$ cat src/rtl/fc_inneuron_loader_if.sv
// Input-neuron stream and RAM write bus of the FC input-neuron loader.
// The master side is the neuron producer; the slave side is the loader.
interface fc_inneuron_loader_if #(
    parameter int PI = 2,
    parameter int DW = 16,
    parameter int AW = 8
);
    logic          in_valid;
    logic [DW-1:0] in_data;
    logic          in_ready;
    logic [DW-1:0] wr_data_a;
    logic [DW-1:0] wr_data_b;
    logic [AW-1:0] wr_addr_a;
    logic [AW-1:0] wr_addr_b;
    logic [PI-1:0] wren_a;
    logic [PI-1:0] wren_b;

    modport master (
        output in_valid, in_data,
        input  in_ready,
        input  wr_data_a, wr_data_b,
        input  wr_addr_a, wr_addr_b,
        input  wren_a, wren_b
    );

    modport slave (
        input  in_valid, in_data,
        output in_ready,
        output wr_data_a, wr_data_b,
        output wr_addr_a, wr_addr_b,
        output wren_a, wren_b
    );
endinterface

$ cat src/rtl/fc_inneuron_loader.sv
// Pairs the flattened neuron stream and writes it into the PI input-neuron RAM banks.
// Optional producer-side ReLU clamp when FC_LOADER_RELU_EN is defined.
module fc_inneuron_loader #(
    parameter int INNEURON               = 8,
    parameter int PI                     = 2,
    parameter int DATA_WIDTH_FC          = 16,
    parameter int FC_INNEURON_ADDR_WIDTH = 8
) (
    input  logic clock,
    input  logic reset,
    input  logic start,
    fc_inneuron_loader_if.slave bus,
    output logic busy,
    output logic done
);
    localparam int D  = INNEURON / (2 * PI);
    localparam int JW = (D > 1) ? $clog2(D) : 1;
    localparam int BW = (PI > 1) ? $clog2(PI) : 1;
    localparam int DW = DATA_WIDTH_FC;
    localparam int AW = FC_INNEURON_ADDR_WIDTH;

    localparam logic [JW-1:0] J_LAST = JW'(D - 1);
    localparam logic [BW-1:0] B_LAST = BW'(PI - 1);

    localparam logic [1:0] S_IDLE = 2'd0;
    localparam logic [1:0] S_FILL = 2'd1;
    localparam logic [1:0] S_DONE = 2'd2;

    logic [1:0]    state;
    logic          phase;
    logic [JW-1:0] j;
    logic [BW-1:0] bank;
    logic [DW-1:0] hold;
    logic [DW-1:0] din;
    logic [PI-1:0] bank_sel;
    logic [AW-1:0] addr_even;
    logic [AW-1:0] addr_odd;
    logic          xfer;
    logic          wr_fire;
    logic          last_pair;
    logic          restart;

`ifdef FC_LOADER_RELU_EN
    assign din = bus.in_data[DW-1] ? '0 : bus.in_data;
`else
    assign din = bus.in_data;
`endif

    assign bus.in_ready = (state == S_FILL);
    assign busy         = (state == S_FILL);
    assign done         = (state == S_DONE);

    assign xfer      = bus.in_valid & bus.in_ready;
    assign wr_fire   = xfer & phase;
    assign last_pair = wr_fire & (j == J_LAST) & (bank == B_LAST);
    assign restart   = start & (state != S_FILL);

    assign addr_even = AW'({j, 1'b0});
    assign addr_odd  = AW'({j, 1'b1});

    always_comb begin
        bank_sel       = '0;
        bank_sel[bank] = 1'b1;
    end

    always_ff @(posedge clock or posedge reset) begin
        if (reset) begin
            state <= S_IDLE;
        end else begin
            unique case (state)
                S_IDLE:  if (start) state <= S_FILL;
                S_FILL:  if (last_pair) state <= S_DONE;
                S_DONE:  if (start) state <= S_FILL;
                default: state <= S_IDLE;
            endcase
        end
    end

    // Offset j walks 0..D-1 inside a bank, then the bank index advances
    always_ff @(posedge clock or posedge reset) begin
        if (reset) begin
            phase <= 1'b0;
            j     <= '0;
            bank  <= '0;
            hold  <= '0;
        end else if (restart) begin
            phase <= 1'b0;
            j     <= '0;
            bank  <= '0;
        end else if (xfer) begin
            phase <= ~phase;
            if (!phase) begin
                hold <= din;
            end else if (j == J_LAST) begin
                j    <= '0;
                bank <= (bank == B_LAST) ? '0 : bank + 1'b1;
            end else begin
                j <= j + 1'b1;
            end
        end
    end

    always_ff @(posedge clock or posedge reset) begin
        if (reset) begin
            bus.wr_data_a <= '0;
            bus.wr_data_b <= '0;
            bus.wr_addr_a <= '0;
            bus.wr_addr_b <= '0;
            bus.wren_a    <= '0;
            bus.wren_b    <= '0;
        end else begin
            bus.wren_a <= '0;
            bus.wren_b <= '0;
            if (wr_fire) begin
                bus.wr_data_a <= hold;
                bus.wr_data_b <= din;
                bus.wr_addr_a <= addr_even;
                bus.wr_addr_b <= addr_odd;
                bus.wren_a    <= bank_sel;
                bus.wren_b    <= bank_sel;
            end
        end
    end
endmodule

$ cat src/flat_wrapper.sv
// flat-port wrapper written by rule: the top's interface ports become plain ports
module fc_inneuron_loader_flat 
#(
    parameter int INNEURON               = 8,
    parameter int PI                     = 2,
    parameter int DATA_WIDTH_FC          = 16,
    parameter int FC_INNEURON_ADDR_WIDTH = 8
)
  (clock, reset, start, busy, done, bus_in_valid, bus_in_data, bus_in_ready, bus_wr_data_a, bus_wr_data_b, bus_wr_addr_a, bus_wr_addr_b, bus_wren_a, bus_wren_b);
  fc_inneuron_loader_if #(.PI(PI), .DW((16)), .AW((8))) bus_i ();
  input  logic clock;
  input  logic reset;
  input  logic start;
  output logic busy;
  output logic done;
  input wire logic [$bits(bus_i.in_valid)-1:0] bus_in_valid;
  input wire logic [$bits(bus_i.in_data)-1:0] bus_in_data;
  output wire logic [$bits(bus_i.in_ready)-1:0] bus_in_ready;
  output wire logic [$bits(bus_i.wr_data_a)-1:0] bus_wr_data_a;
  output wire logic [$bits(bus_i.wr_data_b)-1:0] bus_wr_data_b;
  output wire logic [$bits(bus_i.wr_addr_a)-1:0] bus_wr_addr_a;
  output wire logic [$bits(bus_i.wr_addr_b)-1:0] bus_wr_addr_b;
  output wire logic [$bits(bus_i.wren_a)-1:0] bus_wren_a;
  output wire logic [$bits(bus_i.wren_b)-1:0] bus_wren_b;
  assign bus_i.in_valid = bus_in_valid;
  assign bus_i.in_data = bus_in_data;
  assign bus_in_ready = bus_i.in_ready;
  assign bus_wr_data_a = bus_i.wr_data_a;
  assign bus_wr_data_b = bus_i.wr_data_b;
  assign bus_wr_addr_a = bus_i.wr_addr_a;
  assign bus_wr_addr_b = bus_i.wr_addr_b;
  assign bus_wren_a = bus_i.wren_a;
  assign bus_wren_b = bus_i.wren_b;
  fc_inneuron_loader #(.INNEURON(INNEURON), .PI(PI), .DATA_WIDTH_FC(DATA_WIDTH_FC), .FC_INNEURON_ADDR_WIDTH(FC_INNEURON_ADDR_WIDTH)) u_core (.clock(clock), .reset(reset), .start(start), .bus(bus_i), .busy(busy), .done(done));
endmodule
$ cat config.mk
export PLATFORM = ihp-sg13g2
export DESIGN_NAME = fc_inneuron_loader_flat
export DESIGN_NICKNAME = d
export VERILOG_FILES = /design/src/rtl/fc_inneuron_loader_if.sv /design/src/rtl/fc_inneuron_loader.sv /design/src/flat_wrapper.sv
export SDC_FILE = /design/constraint.sdc
export NUM_CORES = 1
export LEC_CHECK = 0
export BUFFER_PORTS_ARGS = -buffer_cell sg13g2_buf_2
export CAP_MARGIN = 30
export CORE_ASPECT_RATIO = 0.5
export CORE_MARGIN = 20
export CORE_UTILIZATION = 50
export DETAILED_ROUTE_END_ITERATION = 16
export MAX_ROUTING_LAYER = Metal4
export PLACE_DENSITY = 0.79
export SETUP_SLACK_MARGIN = 0.2
export SLEW_MARGIN = 20
export SYNTH_ARGS = -nofsm -noshare
export SYNTH_HDL_FRONTEND = slang
export SYNTH_SLANG_ARGS = --single-unit
$ cat constraint.sdc
create_clock -name clock -period 2 [get_ports clock]
set_input_delay 0.4 -clock clock [delete_from_list [all_inputs] [get_ports clock]]
set_output_delay 0.4 -clock clock [all_outputs]
set_load 0.01 [all_outputs]
==> metrics, run 1 <==
Compound-Gate Fraction of Synth Area=2.05%; post-route cell area=5140 µm²; drt via density=5.54; Clock Path Buffers=2; final period utilization=64.0%; CTS tree=done; worst-case reg-to-reg path depth=4; First DRT Iteration DRCs=53; Inserted Diodes=0; clock latency on the worst-skew pair=0.32 ns; clock skew=roughly 0.0033 ns; max-fanout violation count=1; violated checks=max-fanout violations; total power=4.40 mW; xor and xnor area share after synthesis=0%; TAP cells=0; fmax=slightly below 0.8 GHz; reg-to-reg endpoint=u_core.hold[15]$_DFFE_PP0P_; combinational family with the most area after synthesis=multiplexers; Setup WS pre-CTS=0.475 ns; arrival time worst endpoint=~1.5 ns; maxcap violations=0; Netlist Area Pre-Place=4250 µm²; Final HPWL DP=~5.6 mm; post-synthesis area per instance=26.5 µm²; final setup vio count=0; DRC violations left=0; Nets=264; Critical Path Start=u_core.state[0]$_DFFE_PP0P_; Slew headroom=between 80% and 90%; TNS Setup=0 ns; initial antenna violation count=0; Core Region=between 7000 and 8000 µm²; Static Leak=roughly 210 nW; status=finished, violations left; synthesis-stage register bit count=57; post-CTS setup buffers=0; 1st-pass router iterations=5; Yosys cell types=22; Worst Setup Start Kind=flip-flop; PortBufs=61; GRT Total Usage=7.92%; r2r setup slk=0.72 ns; Area growth, synth to finish=21.0%; simple-gate share of the synthesized area=under 10%; share of layout cells above drive strength 1=34.9%; CP required=between 2 and 2.5 ns; critical path peak fanout=7; Top-Level Pins=75; Final WS setup=0.720 ns; VDD IR max=3.92 mV; Worst Setup EP=u_core.hold[15]$_DFFE_PP0P_; Critical R2R Launch=u_core.state[0]$_DFFE_PP0P_; pin count of the biggest net entering global routing=17; chip width=170 µm; die height=105 µm; Tmin final=1.28 ns; top cell type's share of synthesized area=around 66%; hold_buf cts=0; YS warnings=1; Starting Density=54.0%; CP cell instances=nand3b_1 > nor2_2 > buf_1 > mux2_1; fin. max-slew vios=0; total global routing overflow=0; worst-margin pin slew=0.288 ns; Clock transition at path regs=around 0.030 ns; CP max stage delay=0.28 ns; Vias=1380; die area=17900 µm²; Gate Count Post-Synth=160; H-tree levels=4; num rows=16; Critical-path top delay cell=nand3b_1; min-delay worst type=input port to flip-flop; sequential share of the synthesized area=65.8%; power per cell area=between 800 and 900 nW/µm²; Final ANT Viol Nets=0; Area contributors post-synth=dfrbpq_1 66%, mux2_1 18%, buf_1 2.9%; post-CTS sizing=0; Placed Area=4710 µm²; first-pass GRT wire length=10.8 mm; Clock Sinks=57; vias in the first global route=between 1500 and 2000; drt wl/cell=~29 µm; Setup CP Type=flip-flop to flip-flop; routability cong.=0.698; total CTS buffers=17; Post-Route WL=7.15 mm; Hold Startpoint=start; mux contribution to synthesized area=21.2%; Worst Setup End Kind=flip-flop; unrepaired setup endpoints after global routing=false; clock root buffer=buf_4; Final Hold Vio Count=0; top cell type by total area after synthesis=dfrbpq_1
Yosys cell counts:
cell type	count
mux2_2	6
o21ai_1	6
buf_8	2
dfrbpq_1	57
nand3b_1	1
tielo	1
nand4_1	1
a21o_1	1
nor2b_1	1
inv_1	6
nand2_1	3
or2_1	1
buf_16	2
nor2_1	2
nor3_1	1
a22oi_1	1
buf_4	2
a21oi_1	1
buf_1	17
nor2_2	2
mux2_1	43
nand2b_1	3
worst min path at each step:
stage          cells after the start  slack (ns)                             end
2_1_floorplan                      1        0.24  u_core.bus.wren_a[0]$_DFF_PP0_
3_3_place_gp                       1        0.27  u_core.bus.wren_a[0]$_DFF_PP0_
3_5_place_dp                       1        0.27  u_core.bus.wren_a[0]$_DFF_PP0_
4_1_cts                            2        0.24            u_core.j$_DFFE_PP0P_
5_1_grt                            2        0.23            u_core.j$_DFFE_PP0P_
6_report                           2        0.25            u_core.j$_DFFE_PP0P_
metrics by stage:
| stage | hold WS [ns] | instances | util [%] |
|---|---|---|---|
| 2_1_floorplan | 0.244 | 172 | - |
| 3_3_place_gp | 0.271 | 225 | 59.8 |
| 3_5_place_dp | 0.271 | 225 | 59.8 |
| 4_1_cts | 0.236 | 249 | 65.3 |
| 5_1_grt | 0.232 | 249 | 65.3 |
| 6_report | 0.246 | 249 | 65.3 |
power breakdown:
part           internal, mW  switching [mW]
clock network         0.610           0.320
logic                 0.594           0.403
registers              2.28           0.186
cell type report:
type / count / area (µm²)
Tie cell: 13 / 94.3
Clock inverter: 7 / 38.1
Timing Repair Buffer: 76 / 664
Multi-Input combinational cell: 73 / 1120
Sequential cell: 57 / 2790
Fill cell: 363 / 2730
Clock buffer: 17 / 392
Inverter: 6 / 32.7
per-layer routing:
metal	GRT usage [%]	routed length, µm	vias up
Metal1	-	-	746
Metal2	14.7	4030	624
Metal3	8.75	3060	10
Metal4	0	57	0
Metal5	-	0	-
cells in the final DEF, fill, tap and decap left out:
cell type / netlist / routed
nand2b_1: 3 / 3
a21oi_1: 1 / 1
tielo: 1 / 13
dfrbpq_1: 57 / 57
nor2_2: 2 / 2
buf_8: 2 / 16
or2_1: 1 / 1
buf_4: 2 / 1
nand3b_1: 1 / 1
nor2b_1: 1 / 1
mux2_1: 43 / 43
a22oi_1: 1 / 1
nand2_1: 3 / 3
inv_1: 6 / 13
buf_1: 17 / 14
a21o_1: 1 / 1
nand4_1: 1 / 1
buf_2: 0 / 62
o21ai_1: 6 / 6
nor3_1: 1 / 1
mux2_2: 6 / 6
nor2_1: 2 / 2
logic make-up (layout without fill, tap and decap cells):
| kind of cell | count (synthesis) | in the layout |
|---|---|---|
| compound gates | 9 | 9 |
| buf+inv | 29 | 106 |
| flops | 57 | 57 |
| mux | 49 | 49 |
| other cells | 1 | 13 |
| simple gates | 15 | 15 |
state kept, by name, indices dropped and copies added (netlist names):
signal / cells
u_core.bus.wr_addr_b: 2
u_core.bank: 1
u_core.phase: 1
u_core.state: 2
u_core.bus.wr_data_a: 16
u_core.j: 1
u_core.bus.wren_a: 2
u_core.hold: 16
u_core.bus.wr_data_b: 16
worst max-delay path: cells and delay by family (launching register included):
family	cells	cell delay (ns)
simple gates	2	0.51
buf+inv	1	0.24
flops	1	0.21
mux	1	0.21
(Power assumes the default switching activity.)
==> run 2, diff against run 1 <==
- clock period: 2 -> 1.2 ns (I/O delays scaled with it)
==> metrics, run 2 (same netlist as run 1, synthesis figures left out) <==
CP cell instances=nand2b_2 > inv_4 > buf_8 (was nand3b_1 > nor2_2 > buf_1 > mux2_1); Critical-path top delay cell=dfrbpq_2 (was nand3b_1); VDD IR max=6.82 mV (was 3.92 mV); Inserted Diodes=0 (unchanged); CTS tree=done (unchanged); status=finished, violations left (unchanged); chip width=170 µm (unchanged); Tmin final=1.01 ns; Logic pwr share=24.7% (was 22.7%); arrival time worst endpoint=0.77 ns (was 1.48 ns); total CTS buffers=17 (unchanged); Top-Level Pins=75 (unchanged); Hold Startpoint=start (unchanged); P_int=5.97 mW (was 3.49 mW); share of layout cells above drive strength 1=39.8% (was 34.9%); maxcap violations=0 (unchanged); H-tree levels=4 (unchanged); CP delay by family, top=flip-flops (was simple AND/OR/NAND/NOR gates); Regs by FF count=u_core.bus.wr_data_a x16, u_core.bus.wr_data_b x16, u_core.hold x16 (unchanged); commonest non-fill, non-tap cell in the layout=buf_2 (unchanged); Post-Route WL=7.38 mm (was 7.15 mm); most frequent cells in the layout=61 x buf_2, 55 x dfrbpq_1, 43 x mux2_1 (was 62 x buf_2, 57 x dfrbpq_1, 43 x mux2_1); final core utilization=67.9% (was 65.3%); switch share=20.9% (was 20.7%); initial antenna violation count=0 (unchanged); fin. max-slew vios=0 (unchanged); num rows=16 (unchanged); Worst Setup End Kind=primary output (was flip-flop); Flop pwr share=54.5% (was 56.2%); fmax=0.994 GHz; power per cell area=1410 nW/µm² (was 856 nW/µm²); Static Leak=206 nW (was 211 nW); Setup WS pre-CTS=0.0520 ns (was 0.475 ns); Critical R2R Launch=u_core.phase$_DFFE_PP0P_ (was u_core.state[0]$_DFFE_PP0P_); final period utilization=83.8%; Clk pwr share=20.7% (was 21.2%); GRT Total Usage=8.16% (was 7.92%); min-delay worst type=input port to flip-flop (unchanged); routability cong.=0.700 (was 0.698); Setup CP Type=flip-flop to primary output (was flip-flop to flip-flop); Nets=274 (was 264); PortBufs=61 (unchanged); clock root buffer=buf_4 (unchanged); critical path peak fanout=4 (was 7); Max Used Layer=Metal4 (unchanged); final setup vio count=0 (unchanged); Worst Setup Start Kind=flip-flop (unchanged); unrepaired setup endpoints after global routing=true (was false); 1st-pass router iterations=4 (was 5); First DRT Iteration DRCs=71 (was 53); CP max stage delay=0.19 ns (was 0.28 ns); total global routing overflow=0 (unchanged); die area=17900 µm² (unchanged); WL Metal2=4.12 mm (was 4.03 mm); Final WS setup=0.194 ns (was 0.720 ns); Metal4 wire len=151 µm (was 57 µm); Area growth, synth to finish=25.7% (was 21.0%); total power=7.55 mW (was 4.40 mW); Clock Path Buffers=2 (unchanged); Slew headroom=91.1% (was 88.5%); first-pass GRT wire length=11.1 mm (was 10.8 mm); Clock Sinks=57 (unchanged); CP required=0.96 ns (was 2.20 ns); Final HPWL DP=5.63 mm (was 5.65 mm); vias in the first global route=1591 (was 1554); Metal3 WL=3.10 mm (was 3.06 mm); clock latency on the worst-skew pair=0.33 ns (was 0.32 ns); clock skew=0.00485 ns (was 0.00327 ns); violated checks=max-fanout violations (unchanged); placed cells=227 (was 225); Final Hold Vio Count=0 (unchanged); die height=105 µm (unchanged); Vias=1426 (was 1380); WP buf/inv=2 (was 1); Final ANT Viol Nets=0 (unchanged); drt wl/cell=28.5 µm (was 28.7 µm); max-fanout violation count=1 (unchanged); TAP cells=0 (unchanged); worst-margin pin slew=0.224 ns (was 0.288 ns); Clock transition at path regs=0.03 ns (about the same); Starting Density=54.0% (unchanged); TNS Setup=0 ns (unchanged); Non-Filler Instances=259 (was 249); switching power=1.58 mW (was 908 µW); drt via density=5.51 (was 5.54); pin count of the biggest net entering global routing=17 (unchanged); DRC violations left=0 (unchanged); Critical Path Start=u_core.state[1]$_DFFE_PP0P_ (was u_core.state[0]$_DFFE_PP0P_); Core Region=7870 µm² (unchanged)
-- run 2: timing repair --
| item | 4_1_cts | 5_1_grt |
|---|---|---|
| endpoints found under the setup margin | 37 | 30 |
| hold buffers | 0 | 0 |
| resized for setup | 4 | 11 |
| setup buffers | 3 | 5 |
| pin swaps | 0 | 2 |
-- run 2: cell type report --
| class | count | area, µm² |
|---|---|---|
| flip-flops and latches | 57 | 2800 |
| fillers | 337 | 2530 |
| multi-input cells | 73 | 1140 |
| repair buffers | 86 | 836 |
| clock buffers | 17 | 392 |
| tie cells | 13 | 94.3 |
| inverters | 6 | 39.9 |
| clock inverters | 7 | 38.1 |
-- run 2: final timing paths --
check / to / slack, ns / cells after the start
max: bus_in_ready / 0.19 / 3
min reg2reg: u_core.bus.wren_a[0]$_DFF_PP0_ / 0.27 / 1
min in group asynchronous: u_core.bus.wr_data_a[14]$_DFFE_PP0P_ / 0.16 / 2
min: u_core.j$_DFFE_PP0P_ / 0.09 / 2
max in group asynchronous: u_core.bus.wr_data_b[5]$_DFFE_PP0P_ / 0.67 / 4
max reg2reg: u_core.bus.wr_data_a[13]$_DFFE_PP0P_ / 0.24 / 4
-- run 2: per-layer routing --
layer   up-vias  global-route usage (%)
Metal5        -                       -
Metal2      640                    14.9
Metal1      761                       -
Metal4        0                       0
Metal3       25                    9.22
-- run 2: power by group through the flow --
stage / Clock (mW) / Combinational [mW] / Sequential (mW)
2_1_floorplan: 0 / 1.07 / 4.17
3_3_place_gp: 0 / 1.70 / 4.12
3_5_place_dp: 0 / 1.75 / 4.14
4_1_cts: 1.59 / 1.78 / 4.13
5_1_grt: 1.69 / 2.03 / 4.19
6_report: 1.57 / 1.87 / 4.12
-- run 2: metrics by stage --
stage          hold slack (ns)  instance area (µm²)
4_1_cts                 0.0798                 5220
2_1_floorplan            0.244                 4330
6_report                0.0923                 5340
3_5_place_dp             0.268                 4760
3_3_place_gp             0.272                 4760
5_1_grt                 0.0718                 5340
-- run 2: worst reg2reg max path, stage delays in order, from the launching register on --
cell,delay (ns)
dfrbpq_1,0.21
inv_1,0.15
or2_2,0.18
buf_4,0.14
mux2_1,0.17
==> run 3, diff against run 2 <==
- ABC_AREA: not set -> 1
- clock period: 1.2 -> 1.01 ns (I/O delays scaled with it)
==> metrics, run 3 <==
status=finished, violations left (unchanged); violated checks=max-fanout violations, negative setup slack (was max-fanout violations); mux contribution to synthesized area=6.85% (was 21.2%); Clock Path Buffers=2 (unchanged); Setup CP Type=flip-flop to flip-flop (was flip-flop to primary output); WHS=0.0657 ns (was 0.0923 ns); CP delay by family, top=buffers and inverters (was flip-flops); top cell type's share of synthesized area=65.9% (was 65.8%); Clock transition at path regs=0.03 ns (about the same); total power=10.9 mW (was 7.55 mW); xor and xnor area share after synthesis=0% (unchanged); Regs by FF count=u_core.bus.wr_data_a x16, u_core.bus.wr_data_b x16, u_core.hold x16 (unchanged); WP buf/inv=8 (was 2); chip width=170 µm (about the same); Inserted Diodes=0 (unchanged); combinational family with the most area after synthesis=simple AND/OR/NAND/NOR gates (was multiplexers); commonest non-fill, non-tap cell in the layout=buf_1 (was buf_2); first-pass GRT wire length=16.1 mm (was 11.1 mm); total global routing overflow=0 (unchanged); post-synthesis area per instance=19.9 µm² (was 26.5 µm²); synthesis-stage register bit count=57 (unchanged); final setup vio count=11 (was 0); TNS Setup=-0.414 ns (was 0 ns); drt wl/cell=35.5 µm (was 28.5 µm); Slew headroom=89.8% (was 91.1%); Nets=386 (was 274); Synth top cells by count=57 x dfrbpq_1, 40 x nand2_1, 33 x o21ai_1 (was 57 x dfrbpq_1, 43 x mux2_1, 17 x buf_1); CP cell instances=inv_4 > nor2_2 > buf_1 > buf_1 > buf_1 > buf_1 > buf_1 > buf_1 > buf_1 > nand2_2 > nand2_2 (was nand2b_2 > inv_4 > buf_8); Final Hold Vio Count=0 (unchanged); # fillers=191 (was 337); share of layout cells above drive strength 1=41.2% (was 39.8%); worst-margin pin slew=0.256 ns (was 0.224 ns); CTS tree=done (unchanged); simple-gate share of the synthesized area=10.0% (was 3.21%); Compound-Gate Fraction of Synth Area=7.58% (was 2.05%); CP max stage delay=0.21 ns (was 0.19 ns); unrepaired setup endpoints after global routing=true (unchanged); clock root buffer=buf_4 (unchanged); fmax=just over 0.9 GHz; drt via density=6.09 (was 5.51); top cell type by total area after synthesis=dfrbpq_1 (unchanged); Critical-path top delay cell=dfrbpq_2 (unchanged); 1st-pass router iterations=4 (unchanged); Vias=2308 (was 1426); Final HPWL DP=6.29 mm (was 5.63 mm); most frequent cells in the layout=65 x buf_1, 51 x buf_8, 47 x buf_2 (was 61 x buf_2, 55 x dfrbpq_1, 43 x mux2_1); Tmin final=around 1.1 ns; pin count of the biggest net entering global routing=17 (unchanged); sequential share of the synthesized area=65.9% (was 65.8%); die area=17900 µm² (about the same); First DRT Iteration DRCs=296 (was 71); die height=105 µm (about the same); Worst Setup End Kind=flip-flop (was primary output); Synth Flop Type=dfrbpq_1 (unchanged); maxcap violations=0 (unchanged); YS warnings=1 (unchanged); TAP cells=0 (unchanged); H-tree levels=4 (unchanged); most frequent cell after synthesis=dfrbpq_1 (unchanged); max-fanout violation count=1 (unchanged); arrival time worst endpoint=1.31 ns (was 0.77 ns); Area growth, synth to finish=58.6% (was 25.7%); Area contributors post-synth=dfrbpq_1 66%, o21ai_1 7.1%, mux2_1 6.9% (was dfrbpq_1 66%, mux2_1 18%, buf_1 2.9%); Non-Filler Instances=379 (was 259); CP required=1.22 ns (was 0.96 ns); clock skew=0.00906 ns (was 0.00485 ns); Final WS setup=-0.0909 ns (was 0.194 ns); critical path peak fanout=5 (was 4); routability cong.=0.675 (was 0.700); PortBufs=61 (unchanged); power per cell area=1620 nW/µm² (was 1410 nW/µm²); Gate Count Post-Synth=213 (was 160); GRT Total Usage=11.7% (was 8.16%); placed cells=289 (was 227); min-delay worst type=input port to flip-flop (unchanged); Starting Density=54.1% (was 54.0%); Post-Route WL=13.5 mm (was 7.38 mm); Worst Setup Start Kind=flip-flop (unchanged); clock latency on the worst-skew pair=0.33 ns (about the same); hold_buf cts=0 (unchanged); Yosys cell types=18 (was 22); final period utilization=109%; DRC violations left=0 (unchanged); Top-Level Pins=75 (unchanged); VDD IR max=12.6 mV (was 6.82 mV); Static Leak=159 nW (was 206 nW); fin. max-slew vios=0 (unchanged); Setup WS pre-CTS=0.0285 ns (was 0.0520 ns); Clock Sinks=57 (unchanged); Core Region=7840 µm² (was 7870 µm²); crit-path most repeated cell=buf_1; num rows=16 (unchanged); Netlist Area Pre-Place=4240 µm² (was 4250 µm²); total CTS buffers=17 (unchanged); Final ANT Viol Nets=0 (unchanged); initial antenna violation count=0 (unchanged); vias in the first global route=2196 (was 1591)
## run 3: cell types whose count changed after synthesis, moves of 2 or more
cell / previous run / this run
buf_4: 2 / 6
nand2_1: 3 / 40
buf_2: 0 / 2
nand3_1: 0 / 7
o21ai_1: 6 / 33
inv_1: 6 / 21
mux2_1: 43 / 16
buf_16: 2 / 0
mux2_2: 6 / 0
## run 3: kinds of logic (layout without fill, tap and decap cells)
| kind of cell | Yosys count | count (layout) |
|---|---|---|
| compound gates | 35 | 35 |
| other cells | 1 | 13 |
| buf+inv | 49 | 203 |
| flops | 57 | 57 |
| mux | 16 | 16 |
| simple gates | 55 | 55 |
## run 3: metal layers
layer / up-vias / wire length [µm] / GRT usage, %
Metal5: - / 0 / -
Metal4: 0 / 975 / 0.105
Metal3: 124 / 5320 / 11.6
Metal2: 1168 / 7150 / 23.3
Metal1: 1016 / - / -
## run 3: through the flow
step,util [%],area (µm²)
floorplan,-,4330
global placement,62.2,4880
detailed placement,62.2,4880
CTS,77.2,6050
global route,85.7,6720
finish,85.7,6720
## run 3: final cells by class
cell class | count | area [µm²] | share of cell area [%]
Multi-Input combinational cell | 106 | 1110 | 16.6
Clock buffer | 25 | 450 | 6.70
Timing Repair Buffer | 149 | 2060 | 30.6
Inverter | 22 | 132 | 1.97
Tie cell | 13 | 94.3 | 1.40
Clock inverter | 7 | 38.1 | 0.567
Sequential cell | 57 | 2830 | 42.2
## run 3: worst paths after layout
check	from	slack, ns	cells past startpoint	end
max	u_core.state[0]$_DFFE_PP0P_	-0.09	11	u_core.state[0]$_DFFE_PP0P_
min	bus_in_data[5]	0.07	3	u_core.bus.wr_data_b[5]$_DFFE_PP0P_
max reg2reg	u_core.state[0]$_DFFE_PP0P_	-0.09	11	u_core.state[0]$_DFFE_PP0P_
min reg2reg	u_core.hold[13]$_DFFE_PP0P_	0.30	2	u_core.hold[13]$_DFFE_PP0P_
max in group asynchronous	reset	0.59	3	u_core.hold[11]$_DFFE_PP0P_
min in group asynchronous	reset	0.10	2	u_core.phase$_DFFE_PP0P_
## run 3: power by group
| part | switching (mW) | total, mW | internal, mW |
|---|---|---|---|
| combinational | 1.55 | 3.74 | 2.20 |
| sequential | 0.518 | 5.02 | 4.50 |
| clock | 0.813 | 2.12 | 1.30 |
## run 3: worst register-to-register path: stages (launching register included)
cell and delay [ns]:
dfrbpq_2 0.21, inv_4 0.03, nor2_2 0.10, buf_1 0.09, buf_1 0.06, buf_1 0.07
buf_1 0.08, buf_1 0.09, buf_1 0.08, buf_1 0.09, nand2_2 0.07, nand2_2 0.03
## run 3: timing repair
item	4_1_cts	5_1_grt
setup endpoints to repair	89	99
setup buffers	37	21
pin swaps	7	12
resized for setup	54	60
